This design was run with a modified .lib file in place of the original IHP SG13G2 PDK's. Gate delays, capacitances and power were changed (see the excerpt below), so these are not the results of the original IHP SG13G2. The PDK's .lef, .gds and wire RC files are unchanged.

$ cat src/rtl/rv32i_types.sv
// Shared types for the L2 eviction-write-buffer drain path.
package rv32i_types;

  typedef enum logic [1:0] {
    IDLE  = 2'd0,
    BURST = 2'd1,
    DONE  = 2'd2
  } drain_state_t;

  localparam int unsigned LINE_OFFSET_BITS = 5;
  localparam int unsigned BEATS_PER_LINE   = 4;

endpackage

$ cat src/rtl/ewb_drain_datapath.sv
// Holds the line being drained and its aligned address; selects the current beat.
module ewb_drain_datapath
  import rv32i_types::*;
#(
  parameter int unsigned WIDTH      = 256,
  parameter int unsigned BEAT_WIDTH = 64,
  parameter int unsigned ADDR_WIDTH = 32,
  parameter int unsigned BEATS      = WIDTH / BEAT_WIDTH,
  parameter int unsigned BEAT_W     = (BEATS > 1) ? $clog2(BEATS) : 1
) (
  input  logic                  clk,
  input  logic                  rst,
  input  logic                  i_load,
  input  logic [WIDTH-1:0]      i_data,
  input  logic [ADDR_WIDTH-1:0] i_addr,
  input  logic [BEAT_W-1:0]     i_beat,
  output logic [ADDR_WIDTH-1:0] o_addr,
  output logic [BEAT_WIDTH-1:0] o_beat_data
);

  localparam logic [ADDR_WIDTH-1:0] OFFSET_MASK =
    ADDR_WIDTH'((64'd1 << LINE_OFFSET_BITS) - 64'd1);

  logic [WIDTH-1:0]      r_line;
  logic [ADDR_WIDTH-1:0] r_addr;
  logic [BEAT_WIDTH-1:0] w_beats [BEATS];

  always_ff @(posedge clk) begin
    if (rst) begin
      r_line <= '0;
      r_addr <= '0;
    end else if (i_load) begin
      r_line <= i_data;
      r_addr <= i_addr & ~OFFSET_MASK;
    end
  end

  for (genvar g = 0; g < BEATS; g++) begin : g_beat
    assign w_beats[g] = r_line[g*BEAT_WIDTH +: BEAT_WIDTH];
  end

  assign o_addr      = r_addr;
  assign o_beat_data = w_beats[i_beat];

endmodule

$ cat src/rtl/ewb_drain.sv
// Pops the oldest EWB line and writes it to memory as a multi-beat burst,
// yielding to L2 miss fills unless the EWB is full or a flush is pending.
module ewb_drain
  import rv32i_types::*;
#(
  parameter int unsigned WIDTH      = 256,
  parameter int unsigned BEAT_WIDTH = 64,
  parameter int unsigned ADDR_WIDTH = 32
) (
  input  logic                  clk,
  input  logic                  rst,
  input  logic                  ewb_empty_i,
  input  logic                  ewb_full_i,
  input  logic [WIDTH-1:0]      ewb_data_i,
  input  logic [ADDR_WIDTH-1:0] ewb_addr_i,
  output logic                  ewb_yumi_o,
  input  logic                  read_req_i,
  output logic                  busy_o,
  input  logic                  flush_i,
  output logic                  flush_done_o,
  output logic [ADDR_WIDTH-1:0] pmem_address_o,
  output logic                  pmem_write_o,
  output logic [BEAT_WIDTH-1:0] pmem_burst_o,
  input  logic                  pmem_resp_i
);

  localparam int unsigned BEATS  = WIDTH / BEAT_WIDTH;
  localparam int unsigned BEAT_W = (BEATS > 1) ? $clog2(BEATS) : 1;

  drain_state_t          r_state;
  drain_state_t          w_state_next;
  logic [BEAT_W-1:0]     r_beat;
  logic                  r_flush_pending;
  logic                  w_start;
  logic                  w_last_resp;
  logic                  w_flush_done;
  logic [ADDR_WIDTH-1:0] w_addr;
  logic [BEAT_WIDTH-1:0] w_beat_data;

  assign w_start      = (r_state == IDLE) && !ewb_empty_i &&
                        (r_flush_pending || ewb_full_i || !read_req_i);
  assign w_last_resp  = (r_state == BURST) && pmem_resp_i &&
                        (r_beat == BEAT_W'(BEATS - 1));
  assign w_flush_done = r_flush_pending && (r_state == IDLE) && ewb_empty_i;

  ewb_drain_datapath #(
    .WIDTH      (WIDTH),
    .BEAT_WIDTH (BEAT_WIDTH),
    .ADDR_WIDTH (ADDR_WIDTH),
    .BEATS      (BEATS),
    .BEAT_W     (BEAT_W)
  ) u_datapath (
    .clk         (clk),
    .rst         (rst),
    .i_load      (w_start),
    .i_data      (ewb_data_i),
    .i_addr      (ewb_addr_i),
    .i_beat      (r_beat),
    .o_addr      (w_addr),
    .o_beat_data (w_beat_data)
  );

  always_ff @(posedge clk) begin
    if (rst) r_state <= IDLE;
    else     r_state <= w_state_next;
  end

  // A flush arriving while one is already pending is absorbed by the clear.
  always_ff @(posedge clk) begin
    if (rst) begin
      r_beat          <= '0;
      r_flush_pending <= 1'b0;
    end else begin
      if (w_start)                              r_beat <= '0;
      else if (r_state == BURST && pmem_resp_i) r_beat <= r_beat + 1'b1;

      if (w_flush_done) r_flush_pending <= 1'b0;
      else if (flush_i) r_flush_pending <= 1'b1;
    end
  end

  always_comb begin
    w_state_next = r_state;
    case (r_state)
      IDLE:    if (w_start) w_state_next = BURST;
      BURST:   if (w_last_resp) w_state_next = DONE;
      DONE:    w_state_next = IDLE;
      default: w_state_next = IDLE;
    endcase
  end

  always_comb begin
    ewb_yumi_o     = 1'b0;
    pmem_write_o   = 1'b0;
    pmem_address_o = '0;
    pmem_burst_o   = '0;
    busy_o         = (r_state != IDLE);
    flush_done_o   = w_flush_done;
    case (r_state)
      BURST: begin
        pmem_write_o   = 1'b1;
        pmem_address_o = w_addr;
        pmem_burst_o   = w_beat_data;
      end
      DONE:    ewb_yumi_o = 1'b1;
      default: ;
    endcase
  end

endmodule

$ cat config.mk
export PLATFORM = ihp-sg13g2
export DESIGN_NAME = ewb_drain
export DESIGN_NICKNAME = d
export VERILOG_FILES = /design/src/rtl/rv32i_types.sv /design/src/rtl/ewb_drain_datapath.sv /design/src/rtl/ewb_drain.sv
export SDC_FILE = /design/constraint.sdc
export NUM_CORES = 1
export LEC_CHECK = 0
export BUFFER_PORTS_ARGS = -buffer_cell sg13g2_buf_4
export CELL_PAD_IN_SITES_DETAIL_PLACEMENT = 1
export CELL_PAD_IN_SITES_GLOBAL_PLACEMENT = 2
export CORE_MARGIN = 22
export CORE_UTILIZATION = 38
export DETAILED_ROUTE_END_ITERATION = 10
export LIB_FILES = /design/modified/sg13g2_stdcell_typ_1p20V_25C.lib
export PLACE_DENSITY_LB_ADDON = 0.25
export REMOVE_ABC_BUFFERS = 1
export SYNTH_ARGS = -nofsm -noshare
export SYNTH_HDL_FRONTEND = slang
export SYNTH_SLANG_ARGS = --single-unit
$ cat constraint.sdc
create_clock -name clk -period 1 [get_ports clk]
set_input_delay 0.15 -clock clk [delete_from_list [all_inputs] [get_ports clk]]
set_output_delay 0.15 -clock clk [all_outputs]
set_load 0.05 [all_outputs]
$ cat ihp-sg13g2_excerpts/config.mk
# Some lines of ihp-sg13g2/config.mk
# A value set with ?= is a default, which the design's own settings replace.
export DONT_USE_CELLS += \
sg13g2_lgcp_1 \
sg13g2_sighold \
sg13g2_slgcp_1 \
sg13g2_dfrbp_2
export IO_PLACER_V ?= Metal2
export IO_PLACER_H ?= Metal3
export MIN_ROUTING_LAYER    ?= Metal2
export MAX_ROUTING_LAYER    ?= Metal5
$ cat ihp-sg13g2_excerpts/tech.lef
# Some lines of ihp-sg13g2/lef/sg13g2_tech.lef
LAYER Metal2
  TYPE ROUTING ;
  DIRECTION VERTICAL ;
  PITCH 0.48 ;
  WIDTH 0.20 ;
END Metal2
LAYER Metal3
  TYPE ROUTING ;
  DIRECTION HORIZONTAL ;
  PITCH 0.42 ;
  WIDTH 0.20 ;
END Metal3
LAYER Metal4
  TYPE ROUTING ;
  DIRECTION VERTICAL ;
  PITCH 0.48 ;
  WIDTH 0.20 ;
END Metal4
LAYER Metal5
  TYPE ROUTING ;
  DIRECTION HORIZONTAL ;
  PITCH 0.42 ;
  WIDTH 0.20 ;
END Metal5
# Some lines of ihp-sg13g2/lef/sg13g2_stdcell.lef
SITE CoreSite
  CLASS CORE ;
  SIZE 0.48 BY 3.78 ;
END CoreSite
$ cat ihp-sg13g2_excerpts/setRC.tcl
# Some lines of ihp-sg13g2/setRC.tcl
# kohm/um and pF/um, for estimates until the routed wires are extracted.
set_layer_rc -layer Metal2 -resistance 2.53519E-03 -capacitance 1.69121E-04
set_layer_rc -layer Metal3 -resistance 1.54329E-03 -capacitance 1.82832E-04
set_layer_rc -layer Metal4 -resistance 6.31424E-04 -capacitance 1.66454E-04
set_layer_rc -layer Metal5 -resistance 6.84051E-04 -capacitance 8.57431E-05
set_wire_rc -signal -resistance 2.07259E-03 -capacitance 1.73072E-04
set_wire_rc -clock -resistance 2.48603E-03 -capacitance 1.44812E-04
$ cat ihp-sg13g2_excerpts/modified/cells.lib
/* modified .lib: these are not the original PDK's values */
/* An excerpt, not the whole library; the values are the modified ones that the flow read. It holds,
   for a selection of cell families, the type with the most instances after synthesis of the first
   run. Some cells of the worst setup path after layout of the first run are included. Delay tables
   are given for some arcs of that path, cut to the rows and columns near its slews and loads. The
   other tables are samples, cut to their first index points. Everything else is left out. */
/* /design/modified/sg13g2_stdcell_typ_1p20V_25C.lib (modified) */
library (sg13g2_stdcell_typ_1p20V_25C) {
  delay_model : table_lookup;
  capacitive_load_unit (1,pf);
  leakage_power_unit : "1pW";
  time_unit : "1ns";
  voltage_unit : "1V";
  nom_voltage : 1.2;
  power_lut_template (POWER_7x7ds1) {
    variable_1 : input_transition_time;
    variable_2 : total_output_net_capacitance;
  }
  lu_table_template (TIMING_DELAY_7x7ds1) {
    variable_1 : input_net_transition;
    variable_2 : total_output_net_capacitance;
  }
  power_lut_template (passive_POWER_7x1ds1) {
    variable_1 : input_transition_time;
  }
  cell (sg13g2_a21oi_2) {
    area : 14.5152;
    cell_leakage_power : 109.894;
    pin (Y) {
      direction : "output";
      function : "!((A1*A2)+B1)";
      timing () {
        related_pin : "A1";
        timing_sense : negative_unate;
        timing_type : combinational;
        cell_rise (TIMING_DELAY_7x7ds1) {
          index_1 ("0.0186, 0.0966, 0.174");
          index_2 ("0.001, 0.0468, 0.078");
          values ( \
            "0.0298824, 0.124964, 0.188301", \
            "0.0471085, 0.147625, 0.211285", \
            "0.0561677, 0.166615, 0.231075" \
          );
        }
      }
    }
    pin (A1) {
      direction : "input";
      capacitance : 0.00662687;
    }
    pin (A2) {
      direction : "input";
      capacitance : 0.00693152;
    }
    pin (B1) {
      direction : "input";
      capacitance : 0.00642973;
    }
  }
  cell (sg13g2_and2_1) {
    area : 9.072;
    cell_leakage_power : 71.5572;
    pin (X) {
      direction : "output";
      function : "(A*B)";
      timing () {
        related_pin : "B";
        timing_sense : positive_unate;
        timing_type : combinational;
        cell_rise (TIMING_DELAY_7x7ds1) {
          index_1 ("0.0186, 0.0966");
          index_2 ("0.001, 0.0234");
          values ( \
            "0.0453532, 0.0894125", \
            "0.0651405, 0.109705" \
          );
        }
      }
    }
    pin (A) {
      direction : "input";
      capacitance : 0.0029748;
    }
    pin (B) {
      direction : "input";
      capacitance : 0.00296726;
    }
  }
  cell (sg13g2_buf_1) {
    area : 7.2576;
    cell_leakage_power : 61.7775;
    pin (X) {
      direction : "output";
      function : "A";
    }
    pin (A) {
      direction : "input";
      capacitance : 0.002535;
    }
  }
  cell (sg13g2_buf_8) {
    area : 23.5872;
    pin (X) {
      direction : "output";
      function : "A";
      timing () {
        related_pin : "A";
        timing_sense : positive_unate;
        timing_type : combinational;
        cell_rise (TIMING_DELAY_7x7ds1) {
          index_1 ("0.0186, 0.0966, 0.174");
          index_2 ("0.001, 0.1872");
          values ( \
            "0.0391093, 0.0900977", \
            "0.0655749, 0.117387", \
            "0.0827932, 0.135979" \
          );
        }
      }
    }
    pin (A) {
      direction : "input";
      capacitance : 0.00959367;
    }
  }
  cell (sg13g2_dfrbpq_1) {
    area : 48.9888;
    cell_leakage_power : 234.837;
    pin (Q) {
      direction : "output";
      function : "IQ";
      timing () {
        related_pin : "CLK";
        timing_sense : non_unate;
        timing_type : rising_edge;
        cell_fall (TIMING_DELAY_7x7ds1) {
          index_1 ("0.0186, 0.0966, 0.174");
          index_2 ("0.001, 0.0234, 0.039");
          values ( \
            "0.0941138, 0.127562, 0.148676", \
            "0.117055, 0.15058, 0.171778", \
            "0.132478, 0.165985, 0.18716" \
          );
        }
      }
    }
    pin (CLK) {
      direction : "input";
      capacitance : 0.00326822;
      internal_power () {
        rise_power (passive_POWER_7x1ds1) {
          index_1 ("0.0186, 0.0966, 0.174");
          values ( \
            "0.0145818, 0.0140719, 0.0141067" \
          );
        }
      }
    }
    pin (D) {
      direction : "input";
      capacitance : 0.00167515;
    }
    pin (RESET_B) {
      direction : "input";
      capacitance : 0.00600226;
    }
    ff (IQ,IQN) {
      clear : "RESET_B'";
      clocked_on : "CLK";
      next_state : "D";
    }
  }
  cell (sg13g2_inv_1) {
    area : 5.4432;
    cell_leakage_power : 35.2818;
    pin (Y) {
      direction : "output";
      function : "!(A)";
      timing () {
        related_pin : "A";
        timing_sense : negative_unate;
        timing_type : combinational;
        cell_rise (TIMING_DELAY_7x7ds1) {
          index_1 ("0.0186, 0.0966");
          index_2 ("0.001, 0.0234, 0.039");
          values ( \
            "0.0123388, 0.0509381, 0.0768822", \
            "0.0239, 0.0764274, 0.103405" \
          );
        }
      }
    }
    pin (A) {
      direction : "input";
      capacitance : 0.00246601;
    }
  }
  cell (sg13g2_mux2_1) {
    area : 18.144;
    cell_leakage_power : 167.511;
    pin (X) {
      direction : "output";
      function : "(!S*A0)+(S*A1)";
      timing () {
        related_pin : "A0";
        timing_sense : positive_unate;
        timing_type : combinational;
        cell_rise (TIMING_DELAY_7x7ds1) {
          index_1 ("0.0186, 0.0966, 0.174");
          index_2 ("0.001, 0.0234, 0.039");
          values ( \
            "0.0489904, 0.092782, 0.120308", \
            "0.0710123, 0.11501, 0.142596", \
            "0.0859981, 0.13055, 0.158224" \
          );
        }
      }
      internal_power () {
        related_pin : "S";
        rise_power (POWER_7x7ds1) {
          index_1 ("0.0186, 0.0966");
          index_2 ("0.001, 0.0234");
          values ( \
            "0.00880447, 0.00917365", \
            "0.00871587, 0.00906633" \
          );
        }
      }
    }
    pin (A0) {
      direction : "input";
      capacitance : 0.0030308;
    }
    pin (A1) {
      direction : "input";
      capacitance : 0.00314422;
    }
    pin (S) {
      direction : "input";
      capacitance : 0.00550484;
    }
  }
  cell (sg13g2_nand2_1) {
    area : 7.2576;
    cell_leakage_power : 70.6837;
    pin (Y) {
      direction : "output";
      function : "!(A*B)";
    }
    pin (A) {
      direction : "input";
      capacitance : 0.0032611;
    }
    pin (B) {
      direction : "input";
      capacitance : 0.00336528;
    }
  }
  cell (sg13g2_nand2b_2) {
    area : 14.5152;
    pin (Y) {
      direction : "output";
      function : "!(!A_N*B)";
      timing () {
        related_pin : "A_N";
        timing_sense : positive_unate;
        timing_type : combinational;
        cell_fall (TIMING_DELAY_7x7ds1) {
          index_1 ("0.0186, 0.0966");
          index_2 ("0.001, 0.0468");
          values ( \
            "0.0513703, 0.114822", \
            "0.0746561, 0.138245" \
          );
        }
      }
    }
    pin (A_N) {
      direction : "input";
      capacitance : 0.00248564;
    }
    pin (B) {
      direction : "input";
      capacitance : 0.0063457;
    }
  }
  cell (sg13g2_nor2b_1) {
    area : 9.072;
    cell_leakage_power : 74.2471;
    pin (Y) {
      direction : "output";
      function : "!(A+!B_N)";
      timing () {
        related_pin : "A";
        timing_sense : negative_unate;
        timing_type : combinational;
        cell_rise (TIMING_DELAY_7x7ds1) {
          index_1 ("0.0186, 0.0966");
          index_2 ("0.001, 0.0234, 0.039");
          values ( \
            "0.0215464, 0.102534, 0.157536", \
            "0.035535, 0.12405, 0.179122" \
          );
        }
      }
      internal_power () {
        related_pin : "B_N";
        rise_power (POWER_7x7ds1) {
          index_1 ("0.0186, 0.0966");
          index_2 ("0.001, 0.0234, 0.039");
          values ( \
            "0.00414755, 0.00430654, 0.00429519", \
            "0.00405284, 0.00425635, 0.0043454" \
          );
        }
      }
    }
    pin (A) {
      direction : "input";
      capacitance : 0.00324506;
    }
    pin (B_N) {
      direction : "input";
      capacitance : 0.00251518;
    }
  }
  cell (sg13g2_o21ai_1) {
    area : 9.072;
    cell_leakage_power : 127.906;
    pin (Y) {
      direction : "output";
      function : "!((A1+A2)*B1)";
      timing () {
        related_pin : "A1";
        timing_sense : negative_unate;
        timing_type : combinational;
        cell_rise (TIMING_DELAY_7x7ds1) {
          index_1 ("0.0186, 0.0966, 0.174");
          index_2 ("0.001, 0.0234");
          values ( \
            "0.0574837, 0.192319", \
            "0.0819995, 0.220188", \
            "0.0979402, 0.244038" \
          );
        }
      }
    }
    pin (A1) {
      direction : "input";
      capacitance : 0.00323669;
    }
    pin (A2) {
      direction : "input";
      capacitance : 0.00320698;
    }
    pin (B1) {
      direction : "input";
      capacitance : 0.00308124;
    }
  }
  cell (sg13g2_or3_1) {
    area : 12.7008;
    cell_leakage_power : 71.9346;
    pin (X) {
      direction : "output";
      function : "(A+B+C)";
      timing () {
        related_pin : "A";
        timing_sense : positive_unate;
        timing_type : combinational;
        cell_rise (TIMING_DELAY_7x7ds1) {
          index_1 ("0.0186, 0.0966, 0.174");
          index_2 ("0.001, 0.0234");
          values ( \
            "0.060683, 0.124265", \
            "0.0991155, 0.163068", \
            "0.125245, 0.190224" \
          );
        }
      }
    }
    pin (A) {
      direction : "input";
      capacitance : 0.00233481;
    }
    pin (B) {
      direction : "input";
      capacitance : 0.00227487;
    }
    pin (C) {
      direction : "input";
      capacitance : 0.00216277;
    }
  }
  cell (sg13g2_tiehi) {
    area : 7.2576;
    cell_leakage_power : 29.6137;
    pin (L_HI) {
      direction : "output";
      function : "1";
    }
  }
  cell (sg13g2_xor2_1) {
    area : 14.5152;
    cell_leakage_power : 123.827;
    pin (X) {
      direction : "output";
      function : "(A^B)";
      timing () {
        related_pin : "A";
        timing_sense : non_unate;
        timing_type : combinational;
        cell_rise (TIMING_DELAY_7x7ds1) {
          index_1 ("0.0186, 0.0966");
          index_2 ("0.001, 0.0234, 0.039");
          values ( \
            "0.0510918, 0.16588, 0.244499", \
            "0.0759855, 0.194677, 0.273551" \
          );
        }
      }
    }
    pin (A) {
      direction : "input";
      capacitance : 0.00505584;
    }
    pin (B) {
      direction : "input";
      capacitance : 0.00451934;
    }
  }
}
(results with the modified .lib)
The excerpt's cells in the synthesized netlist of the first run
{"cell_type": "nor2b_1", "n": 567, "area_um2": 5143.8}
{"cell_type": "dfrbpq_1", "n": 288, "area_um2": 14108.8}
{"cell_type": "mux2_1", "n": 283, "area_um2": 5134.8}
{"cell_type": "and2_1", "n": 91, "area_um2": 825.6}
{"cell_type": "buf_1", "n": 74, "area_um2": 537.1}
{"cell_type": "buf_8", "n": 17, "area_um2": 401.0}
{"cell_type": "nand2_1", "n": 3, "area_um2": 21.8}
{"cell_type": "o21ai_1", "n": 2, "area_um2": 18.1}
{"cell_type": "inv_1", "n": 2, "area_um2": 10.9}
{"cell_type": "a21oi_2", "n": 1, "area_um2": 14.5}
{"cell_type": "xor2_1", "n": 1, "area_um2": 14.5}
{"cell_type": "or3_1", "n": 1, "area_um2": 12.7}
{"cell_type": "tiehi", "n": 1, "area_um2": 7.3}
{"cell_type": "types not in the excerpt (14)", "n": 117, "area_um2": 3030.0}
{"cell_type": "all cells", "n": 1448, "area_um2": 29280.8}

Slew, load and delay along the final worst setup path of the first run
With extracted wires. A load is pins plus wire; the timer also models wire resistance, so a delay can differ from the table's value at that load.
{"block": "layout_launch", "kind": "reg2out", "launch_clk_at_ns": 0.1828}
{"cell_type": "dfrbpq_1", "pins": "CLK to Q", "edge_in_out": "rise to fall", "wire_delay_in_ns": 0.0000, "in_slew_ns": 0.0172, "output_load_pF": 0.0189, "arc_delay_ns": 0.1203}
{"cell_type": "nand2b_2", "pins": "A_N to Y", "edge_in_out": "fall to fall", "wire_delay_in_ns": 0.0002, "in_slew_ns": 0.0402, "output_load_pF": 0.0130, "arc_delay_ns": 0.0743}
{"cell_type": "inv_1", "pins": "A to Y", "edge_in_out": "fall to rise", "wire_delay_in_ns": 0.0002, "in_slew_ns": 0.0345, "output_load_pF": 0.0163, "arc_delay_ns": 0.0429}
{"cell_type": "buf_8", "pins": "A to X", "edge_in_out": "rise to rise", "wire_delay_in_ns": 0.0002, "in_slew_ns": 0.0446, "output_load_pF": 0.0612, "arc_delay_ns": 0.0637}
{"cell_type": "buf_4", "pins": "A to X", "edge_in_out": "rise to rise", "wire_delay_in_ns": 0.0024, "in_slew_ns": 0.0305, "output_load_pF": 0.0395, "arc_delay_ns": 0.0754}
{"cell_type": "buf_4", "pins": "A to X", "edge_in_out": "rise to rise", "wire_delay_in_ns": 0.0014, "in_slew_ns": 0.0382, "output_load_pF": 0.0384, "arc_delay_ns": 0.0780}
{"cell_type": "and2_1", "pins": "B to X", "edge_in_out": "rise to rise", "wire_delay_in_ns": 0.0008, "in_slew_ns": 0.0375, "output_load_pF": 0.0049, "arc_delay_ns": 0.0578}
{"cell_type": "buf_4", "pins": "A to X", "edge_in_out": "rise to rise", "wire_delay_in_ns": 0.0000, "in_slew_ns": 0.0212, "output_load_pF": 0.0582, "arc_delay_ns": 0.0823}
{"block": "layout_path_end", "arrival_ns": 0.7844, "t_required_ns": 0.8500, "slack_ns": 0.0656}

(results with the modified .lib)
==> results.yml, run 1 <==
run_status:
  outcome: "finished, final reports clean"
die:
  tap-cell-count: 0
  placeableCoreArea_um2: 76600
  rows: 73
  num_io_pins: 395
  die_y_um: 322
  start_util: 0.382
  dieWidth_um: 322
  dieArea_um2: 103000
routing:
  first_iter_violations: 327
  vias_per_cell: 5.08
  via_count: 11500
  drt-total-wl_um: 68300
  metal3WireLength_um: 32000
  postRouteAntennaNets: 0
  metal2_length_um: 36100
  wl_per_cell_um: 30.1
  drt-pass1-iter-count: 4
  drc_errors: 0
  dr_wl_metal4_um: 147
timing:
  tightest_slew_ns: 0.144
  finalHoldViolCount: 0
  slew_violations: 0
  period_share: 0.934
  setup_viol_count_final: 0
  finClkSkew_ns: 0.00528
  fmax_mhz: 1070
  max_slew_margin: 0.943
  finalCriticalPeriod_ns: 0.934
  drv_fanout: 0
  rsz0062_at_grt: "true"
critical_path:
  cp_slowest_stage_delay_ns: 0.12
  crit_slowest_cell: "dfrbpq_1"
  crit_chain: "nand2b_2, inv_1, buf_8, buf_4, buf_4, and2_1, buf_4"
  path_common_cell: "buf_4"
  crit_family: "buffers and inverters"
  cp_num_buf_inv: 5
  crit_type: "flip-flop to output port"
  crit_path_max_fanout: 8
  worst_ep_arrival_time_ns: 0.78
  endpoint_kind: "output port"
  cp-start-kind: "flip-flop"
  required_ns: 0.85
final_layout:
  syn_to_final_growth_pct: 37.8
  layout.nets: 2562
  fillerInstances: 4861
  final_layout_size_suffix_gt1_frac: 0.235
  final_cells: 2269
  antenna_cells: 0
  postLayoutCoreUtil: 0.527
clock_network:
  cts_buffers: 45
  ctsHoldBuffers: 0
  clk_latency_ns: 0.19
  cts_sinks: 288
  cts_buffer_depth: 3
  path_clk_slew_ns: 0.02
  cts.htree.levels: 3
  cts_tree: "built"
  clockRootBuffer: "buf_16"
pwr:
  p_int_mw: 32.6
  finalPower_mw: 38.4
  power_density_nw_per_um2: 952
  switchingPower_mw: 5.82
  seq_power_share: 0.579
  vdd_drop_max_mv: 14.9
  p_sw_frac: 0.152
  clock_power_share: 0.312
  p_leak_nw: 1240
  combinationalPowerShare: 0.109
grt:
  grt_max_degree: 9
  antenna_found_initial: 0
  grt_overflow: 0
  grt_pass1_wl_um: 101000
  grt_pass1_vias: 13700
  grt_use_total: 0.0853
place:
  place_hpwl_um: 56300
  io_buffers: 384
  dp.cells: 2218
  place.gp.congestion: 0.564
synth:
  yosysSeqAreaShare: 0.482
  yosysWarnings: 1
  syn_area_per_cell_um2: 20.2
  synthDistinctLibCells: 27
  yosysTopAreaCellShare: 0.482
  synth_largest_area_cell: "dfrbpq_1"
  syn_inst: 1448
  synth_area_um2: 29300
  synthTopCellsByArea: "dfrbpq_1, nor2b_1, mux2_1, mux4_1, and2_1"
  ys_seq_elements: 288
hold_path:
  hold_path.class: "primary input to flip-flop"
flow_run:
  drv_cap: 0
-- synth_stat cells --
master / count
nand2b_1: 1
nor3_1: 2
tiehi: 1
or2_1: 1
a21o_1: 1
nor2b_1: 567
nand3b_1: 1
nand2_1: 3
tielo: 1
o21ai_1: 2
buf_4: 19
xor2_1: 1
nand4_1: 1
buf_8: 17
a221oi_1: 1
mux4_1: 64
nor4_1: 1
buf_2: 19
a21oi_2: 1
a21oi_1: 1
mux2_1: 283
inv_1: 2
and2_1: 91
or3_1: 1
buf_1: 74
nor2_1: 4
dfrbpq_1: 288
-- path summary, 6_finish.rpt --
path / start / to / slack [ns] / cells past startpoint
max: r_state[1]$_SDFFE_PP0P_ / pmem_address_o[15] / 0.07 / 7
min: flush_i / r_flush_pending$_SDFFE_PP0P_ / 0.07 / 3
max reg2reg: r_state[0]$_SDFFE_PP0P_ / u_datapath.r_line[249]$_SDFFE_PP0P_ / 0.15 / 6
min reg2reg: r_flush_pending$_SDFFE_PP0P_ / r_flush_pending$_SDFFE_PP0P_ / 0.19 / 2
-- through the flow --
stage / setup TNS, ns / setup slack [ns] / hold WS (ns) / cell area, µm²
after floorplan: -890.21 / -2.93 / 0.176 / 30000
after global placement: 0 / 0.0972 / 0.183 / 37700
after detailed placement: 0 / 0.0823 / 0.187 / 37700
after CTS: -0.00421 / -0.00231 / 0.0365 / 40000
after global routing: -0.493 / -0.0277 / 0.0333 / 40300
final: 0 / 0.0656 / 0.0749 / 40300
-- kinds of logic (layout without fill, tap and decap cells) --
group,count (synthesis),after routing,synth area share
xor gates and xnor gates,1,1,0.000496
and+or+nand+nor,673,673,0.208
other,2,293,0.000496
muxes,347,347,0.259
AOI/OAI and AO/OA,6,6,0.00235
buffers and inverters,131,661,0.0477
DFF,288,288,0.482
-- power groups by stage --
stage | clock network, mW | logic (mW) | registers, mW
finish | 12.0 | 4.18 | 22.2
global route | 12.6 | 4.48 | 22.3
CTS | 12.1 | 4.15 | 22.2
detailed placement | 0 | 4.10 | 22.3
global placement | 0 | 4.05 | 22.3
floorplan | 0 | 3.21 | 22.3
-- tightest hold or removal path, stage by stage --
cell	delay, ns
buf_4	0.04
nor2_1	0.03
nor3_1	0.02
-- timing repair --
action	in CTS	in global routing
resized for setup	27	44
endpoints found under the setup margin	68	83
setup buffers	0	2
-- cells in the final DEF (no fill, tap or decap), drive strengths merged, types with 3 or more instances in the layout --
cell type and n:
mux4 64, nor2 4, nor2b 567, buf 659, nand2 3, tiehi 288, and2 91, dfrbpq 288
mux2 283, tielo 5
-- metal layers --
metal,vias up,global-route usage,share of wire
Metal4,2,0,0.0022
Metal1,6464,-,-
Metal5,-,0,0.000044
Metal2,5040,0.200,0.53
Metal3,29,0.146,0.47
-- final cells by class --
type	count	area (µm²)	area share
Sequential cell	288	14100	0.350
Multi-Input combinational cell	1027	13800	0.342
Timing Repair Buffer	610	8090	0.200
Clock buffer	49	2220	0.0551
Tie cell	293	2130	0.0527
Inverter	2	10.9	0.000270
-- state kept, by name, indices dropped and copies added (netlist names) --
name	count
r_beat	2
r_state	2
u_datapath.r_line	256
r_flush_pending	1
u_datapath.o_addr	27
(Power assumes the default switching activity.)
==> run 2, diff against run 1 <==
Settings changed: CORE_UTILIZATION 38 to 39.
Clock period 1 ns to 1.14 ns, I/O delays scaled along.
(results with the modified .lib)
==> run 2 against run 1 <==
Sequential share of layout area increased by 0.74 points; sequential power decreased by 12%; total power decreased by 15%; via count decreased by 0.32%; die area decreased by 2.2%; register-to-register slack about the same; clock skew increased by 0.0045 ns; largest power group unchanged; non-clock buffer count decreased by 14.
==> results.yml, run 2 (same netlist as run 1, synthesis figures left out) <==
final_layout:
  fillerInstances: 4687
  layout.nets: 2548
  final_layout_size_suffix_gt1_frac: 0.218
  final_cell_mix: "nor2b_1, buf_4, tiehi"
  register_area_um2: 14100
  antenna_cells: 0
  mostFrequentLayoutCell: "nor2b_1"
  regMostFlops: "u_datapath.r_line"
  multi_input_area_um2: 13800
  largest_register_ffs: 256
  syn_to_final_growth_pct: 34.9
  stdcell_area_um2: 39500
  postLayoutCoreUtil: 0.530
timing:
  setup_viol_count_final: 0
  rsz0062_at_grt: "false"
  tightest_slew_ns: 0.177
  slew_violations: 0
  drv_fanout: 0
  fmax_mhz: 951
  final.setup.tns_ns: 0
  max_slew_margin: 0.929
  finClkSkew_ns: 0.00973
  period_share: 0.923
  finalCriticalPeriod_ns: 1.05
  finalHoldViolCount: 0
critical_path:
  rr_worst_depth: 7
  reg2reg_from: "r_state[1]$_SDFFE_PP0P_"
  cp-start-kind: "flip-flop"
  worstReg2RegEnd: "u_datapath.r_line[9]$_SDFFE_PP0P_"
  endpoint_kind: "output port"
  required_ns: 0.97
  startpoint: "r_beat[0]$_SDFFE_PP0P_"
  worst_ep_arrival_time_ns: 0.88
  crit_path_max_fanout: 8
  regToRegSetupSlack_ns: 0.15
  crit_type: "flip-flop to output port"
clock_network:
  cts_buffer_depth: 3
  cts.htree.levels: 3
  path_clk_slew_ns: 0.02
  cts_sinks: 288
  cts_buffers: 45
  clockRootBuffer: "buf_8"
  clk_latency_ns: 0.22
  cts_tree: "built"
die:
  die_y_um: 318
  num_io_pins: 395
  rows: 72
  tap-cell-count: 0
  start_util: 0.393
  dieArea_um2: 101000
  placeableCoreArea_um2: 74500
  dieWidth_um: 318
place:
  dpl_cell_area_um2: 37400
  place_hpwl_um: 55800
  io_buffers: 384
  place.gp.congestion: 0.571
flow_run:
  drv_cap: 0
routing:
  first_iter_violations: 396
  drt-pass1-iter-count: 4
  wl_per_cell_um: 30.0
  metal3WireLength_um: 31500
  postRouteAntennaNets: 0
  via_count: 11500
  vias_per_cell: 5.10
  drt-total-wl_um: 67700
  metal2_length_um: 35600
  drc_errors: 0
  dr_wl_metal4_um: 551
pwr:
  p_sw_frac: 0.152
  seq_power_share: 0.595
  power_density_nw_per_um2: 830
  switchingPower_mw: 4.97
  vdd_drop_max_mv: 13.4
  clock_power_share: 0.297
  p_int_mw: 27.8
  p_leak_nw: 1190
  combinationalPowerShare: 0.108
grt:
  antenna_found_initial: 0
  grt_use_total: 0.0870
  grt_pass1_wl_um: 102000
  grt_max_degree: 9
  grt_pass1_vias: 13400
  grt_overflow: 0
hold_path:
  hold_path.class: "primary input to flip-flop"
  worstHoldPathCells: 3
  holdPathEnd: "r_flush_pending$_SDFFE_PP0P_"
  hold_path.startpoint: "flush_i"
run_status:
  outcome: "finished, final reports clean"
run 2: cell count changes in the layout (fill, tap and decap cells not counted), sizes merged:
cell,delta
buf,-14
run 2: worst max-delay path by stage:
stage / end / slack [ns] / cells after the start
finish: pmem_burst_o[47] / 0.09 / 5
global placement: u_datapath.r_line[110]$_SDFFE_PP0P_ / 0.20 / 7
CTS: pmem_burst_o[6] / 0.01 / 5
floorplan: u_datapath.o_addr[10]$_SDFFE_PP0P_ / -2.81 / 3
global route: pmem_address_o[5] / 0.0006 / 7
detailed placement: u_datapath.r_line[9]$_SDFFE_PP0P_ / 0.04 / 8
run 2: final cells by class:
type / instances / area share
Inverter: 2 / 0.000322
Multi-Input combinational cell: 1027 / 0.348
Timing Repair Buffer: 596 / 0.189
Clock buffer: 49 / 0.0513
Tie cell: 293 / 0.0538
Sequential cell: 288 / 0.357
run 2: routing by layer:
metal / vias up / track usage / part of all wire
Metal1: 6427 / - / -
Metal2: 5031 / 0.207 / 0.53
Metal3: 40 / 0.147 / 0.47
Metal4: 0 / 0.0000838 / 0.0081
Metal5: - / 0 / 0
run 2: power groups by stage:
stage | Clock (mW) | Combinational [mW] | Sequential, mW
after floorplan | 0 | 2.82 | 19.5
after global placement | 0 | 3.49 | 19.6
after detailed placement | 0 | 3.55 | 19.6
after CTS | 9.86 | 3.57 | 19.5
after global routing | 10.2 | 3.81 | 19.5
final | 9.74 | 3.54 | 19.5
run 2: metrics by stage:
stage / setup slack, ns / total power [mW] / hold WS (ns) / instances
floorplan: -2.81 / 22.4 / 0.176 / 1610
global placement: 0.198 / 23.1 / 0.186 / 2204
finish: 0.0880 / 32.8 / 0.0708 / 2255
detailed placement: 0.0411 / 23.1 / 0.196 / 2206
CTS: 0.0127 / 32.9 / 0.0433 / 2255
global route: 0.000601 / 33.5 / 0.0408 / 2255
run 2: repair_timing:
item                                    4_1_cts  5_1_grt
setup buffers                                 0        0
hold buffers                                  0        0
gates resized for setup                       5        5
endpoints found under the setup margin       20       20
pin swaps                                     0        0
run 2: critical path, cell delays in order (launching register included):
cell and delay (ns):
dfrbpq_1 0.11, buf_4 0.11, buf_4 0.14, mux4_1 0.17, and2_1 0.05, buf_4 0.07
==> run 3, diff against run 2 <==
Settings changed: CORE_UTILIZATION 39 to 41.
(results with the modified .lib)
==> run 3 against run 2 <==
Fmax shrank 1.4%; setup slack lost 0.015 ns; non-clock buffer count grew 1; die area shrank 4.2%; critical path type unchanged; largest cell class unchanged.
==> results.yml, run 3 (same netlist as run 1, synthesis figures left out) <==
critical_path:
  cp_slowest_stage_delay_ns: 0.19
  endpoint_kind: "output port"
  worstReg2RegEnd: "u_datapath.r_line[196]$_SDFFE_PP0P_"
  reg2reg_from: "r_state[1]$_SDFFE_PP0P_"
  required_ns: 0.97
  worst_ep_arrival_time_ns: 0.90
  cp_num_buf_inv: 3
  path_common_cell: "buf_4"
  crit_chain: "buf_4, buf_2, mux4_1, and2_1, buf_4"
  crit_path_max_fanout: 7
  crit_slowest_cell: "mux4_1"
  crit_family: "buffers and inverters"
  cp-start-kind: "flip-flop"
  rr_worst_depth: 6
  crit_type: "flip-flop to output port"
  regToRegSetupSlack_ns: 0.26
routing:
  metal2_length_um: 36400
  dr_wl_metal4_um: 437
  via_count: 11600
  drt-total-wl_um: 68300
  vias_per_cell: 5.16
  postRouteAntennaNets: 0
  first_iter_violations: 370
  drc_errors: 0
  metal3WireLength_um: 31400
  drt-pass1-iter-count: 4
  wl_per_cell_um: 30.3
timing:
  tightest_slew_ns: 0.176
  setup_viol_count_final: 0
  fmax_mhz: 937
  finalHoldViolCount: 0
  drv_fanout: 0
  finClkSkew_ns: 0.00472
  period_share: 0.936
  finalCriticalPeriod_ns: 1.07
  slew_violations: 0
  fin_ws_ns: 0.0727
  max_slew_margin: 0.930
  rsz0062_at_grt: "true"
pwr:
  switchingPower_mw: 4.92
  p_sw_frac: 0.150
  vdd_drop_max_mv: 15.0
  p_leak_nw: 1070
  finalPower_mw: 32.7
  clock_power_share: 0.296
  combinationalPowerShare: 0.109
  power_density_nw_per_um2: 829
  p_int_mw: 27.8
  seq_power_share: 0.596
final_layout:
  stdcell_area_um2: 39500
  largest_register_ffs: 256
  antenna_cells: 0
  postLayoutCoreUtil: 0.559
  regMostFlops: "u_datapath.r_line"
  mostFrequentLayoutCell: "nor2b_1"
  layout.nets: 2549
  syn_to_final_growth_pct: 34.7
  final_layout_size_suffix_gt1_frac: 0.223
  final_cell_mix: "nor2b_1, buf_4, dfrbpq_1, tiehi, mux2_1"
clock_network:
  cts_sinks: 288
  clockRootBuffer: "buf_8"
  path_clk_slew_ns: 0.02
  ctsHoldBuffers: 0
  cts_tree: "built"
  clk_latency_ns: 0.21
  cts_buffers: 45
  cts.htree.levels: 3
  cts_buffer_depth: 3
  post_cts_resize_count: 0
  cts_setup_buffers: 0
grt:
  antenna_found_initial: 0
  grt_pass1_vias: 13600
  grt_pass1_wl_um: 102000
  grt_use_total: 0.0918
  grt_max_degree: 9
  grt_overflow: 0
die:
  dieArea_um2: 96900
  num_io_pins: 395
  rows: 70
  tap-cell-count: 0
  placeableCoreArea_um2: 70600
  start_util: 0.415
  die_y_um: 311
  dieWidth_um: 311
place:
  place_hpwl_um: 56300
  place.gp.congestion: 0.577
  dp_slack_ns: 0.178
  io_buffers: 384
  dpl_cell_area_um2: 37400
hold_path:
  worstHoldPathCells: 3
  hold_path.startpoint: "flush_i"
  hold_path.class: "primary input to flip-flop"
  holdPathEnd: "r_flush_pending$_SDFFE_PP0P_"
run_status:
  outcome: "finished, final reports clean"
flow_run:
  drv_cap: 0
-- run 3: routing by layer --
metal	vias up	track usage	part of all wire
Metal1	6424	-	-
Metal2	5147	0.221	0.53
Metal3	63	0.153	0.46
Metal4	0	0	0.0064
Metal5	-	0	0
-- run 3: metrics by stage --
step	hold slack (ns)	cells	TNS, ns
after floorplan	0.176	1610	-845.23
after global placement	0.183	2207	0
after detailed placement	0.193	2207	0
after CTS	0.0407	2256	0
after global routing	0.0439	2256	-0.0358
final	0.0732	2256	0
-- run 3: cell type report --
class                      instances  area (µm²)
tie                              293        2130
sequential                       288       14100
multi-input combinational       1027       13800
timing repair buffer             597        7420
fill                            4439       31200
clock buffer                      49        2030
inverter                           2        10.9
-- run 3: worst max-delay path by stage --
stage / endpoint / slack [ns] / depth (start not counted) / start
after floorplan: u_datapath.o_addr[10]$_SDFFE_PP0P_ / -2.81 / 3 / ewb_empty_i
after global placement: u_datapath.r_line[68]$_SDFFE_PP0P_ / 0.19 / 7 / ewb_empty_i
after detailed placement: u_datapath.r_line[196]$_SDFFE_PP0P_ / 0.18 / 7 / ewb_empty_i
after CTS: pmem_burst_o[0] / 0.0007 / 5 / r_beat[1]$_SDFFE_PP0P_
after global routing: pmem_burst_o[55] / -0.01 / 5 / r_beat[0]$_SDFFE_PP0P_
final: pmem_burst_o[5] / 0.07 / 5 / r_beat[0]$_SDFFE_PP0P_
-- run 3: worst register-to-register path, stage delays in order (launching register included) --
cell,delay (ns)
dfrbpq_1,0.13
or3_1,0.17
a21oi_2,0.08
buf_8,0.08
buf_8,0.06
buf_1,0.16
mux2_1,0.13
-- run 3: power groups by stage --
stage / registers (mW) / clock network [mW] / logic, mW
3_5_place_dp: 19.6 / 0 / 3.55
2_1_floorplan: 19.5 / 0 / 2.82
3_3_place_gp: 19.6 / 0 / 3.50
4_1_cts: 19.5 / 9.81 / 3.57
5_1_grt: 19.5 / 10.2 / 3.81
6_report: 19.5 / 9.68 / 3.55
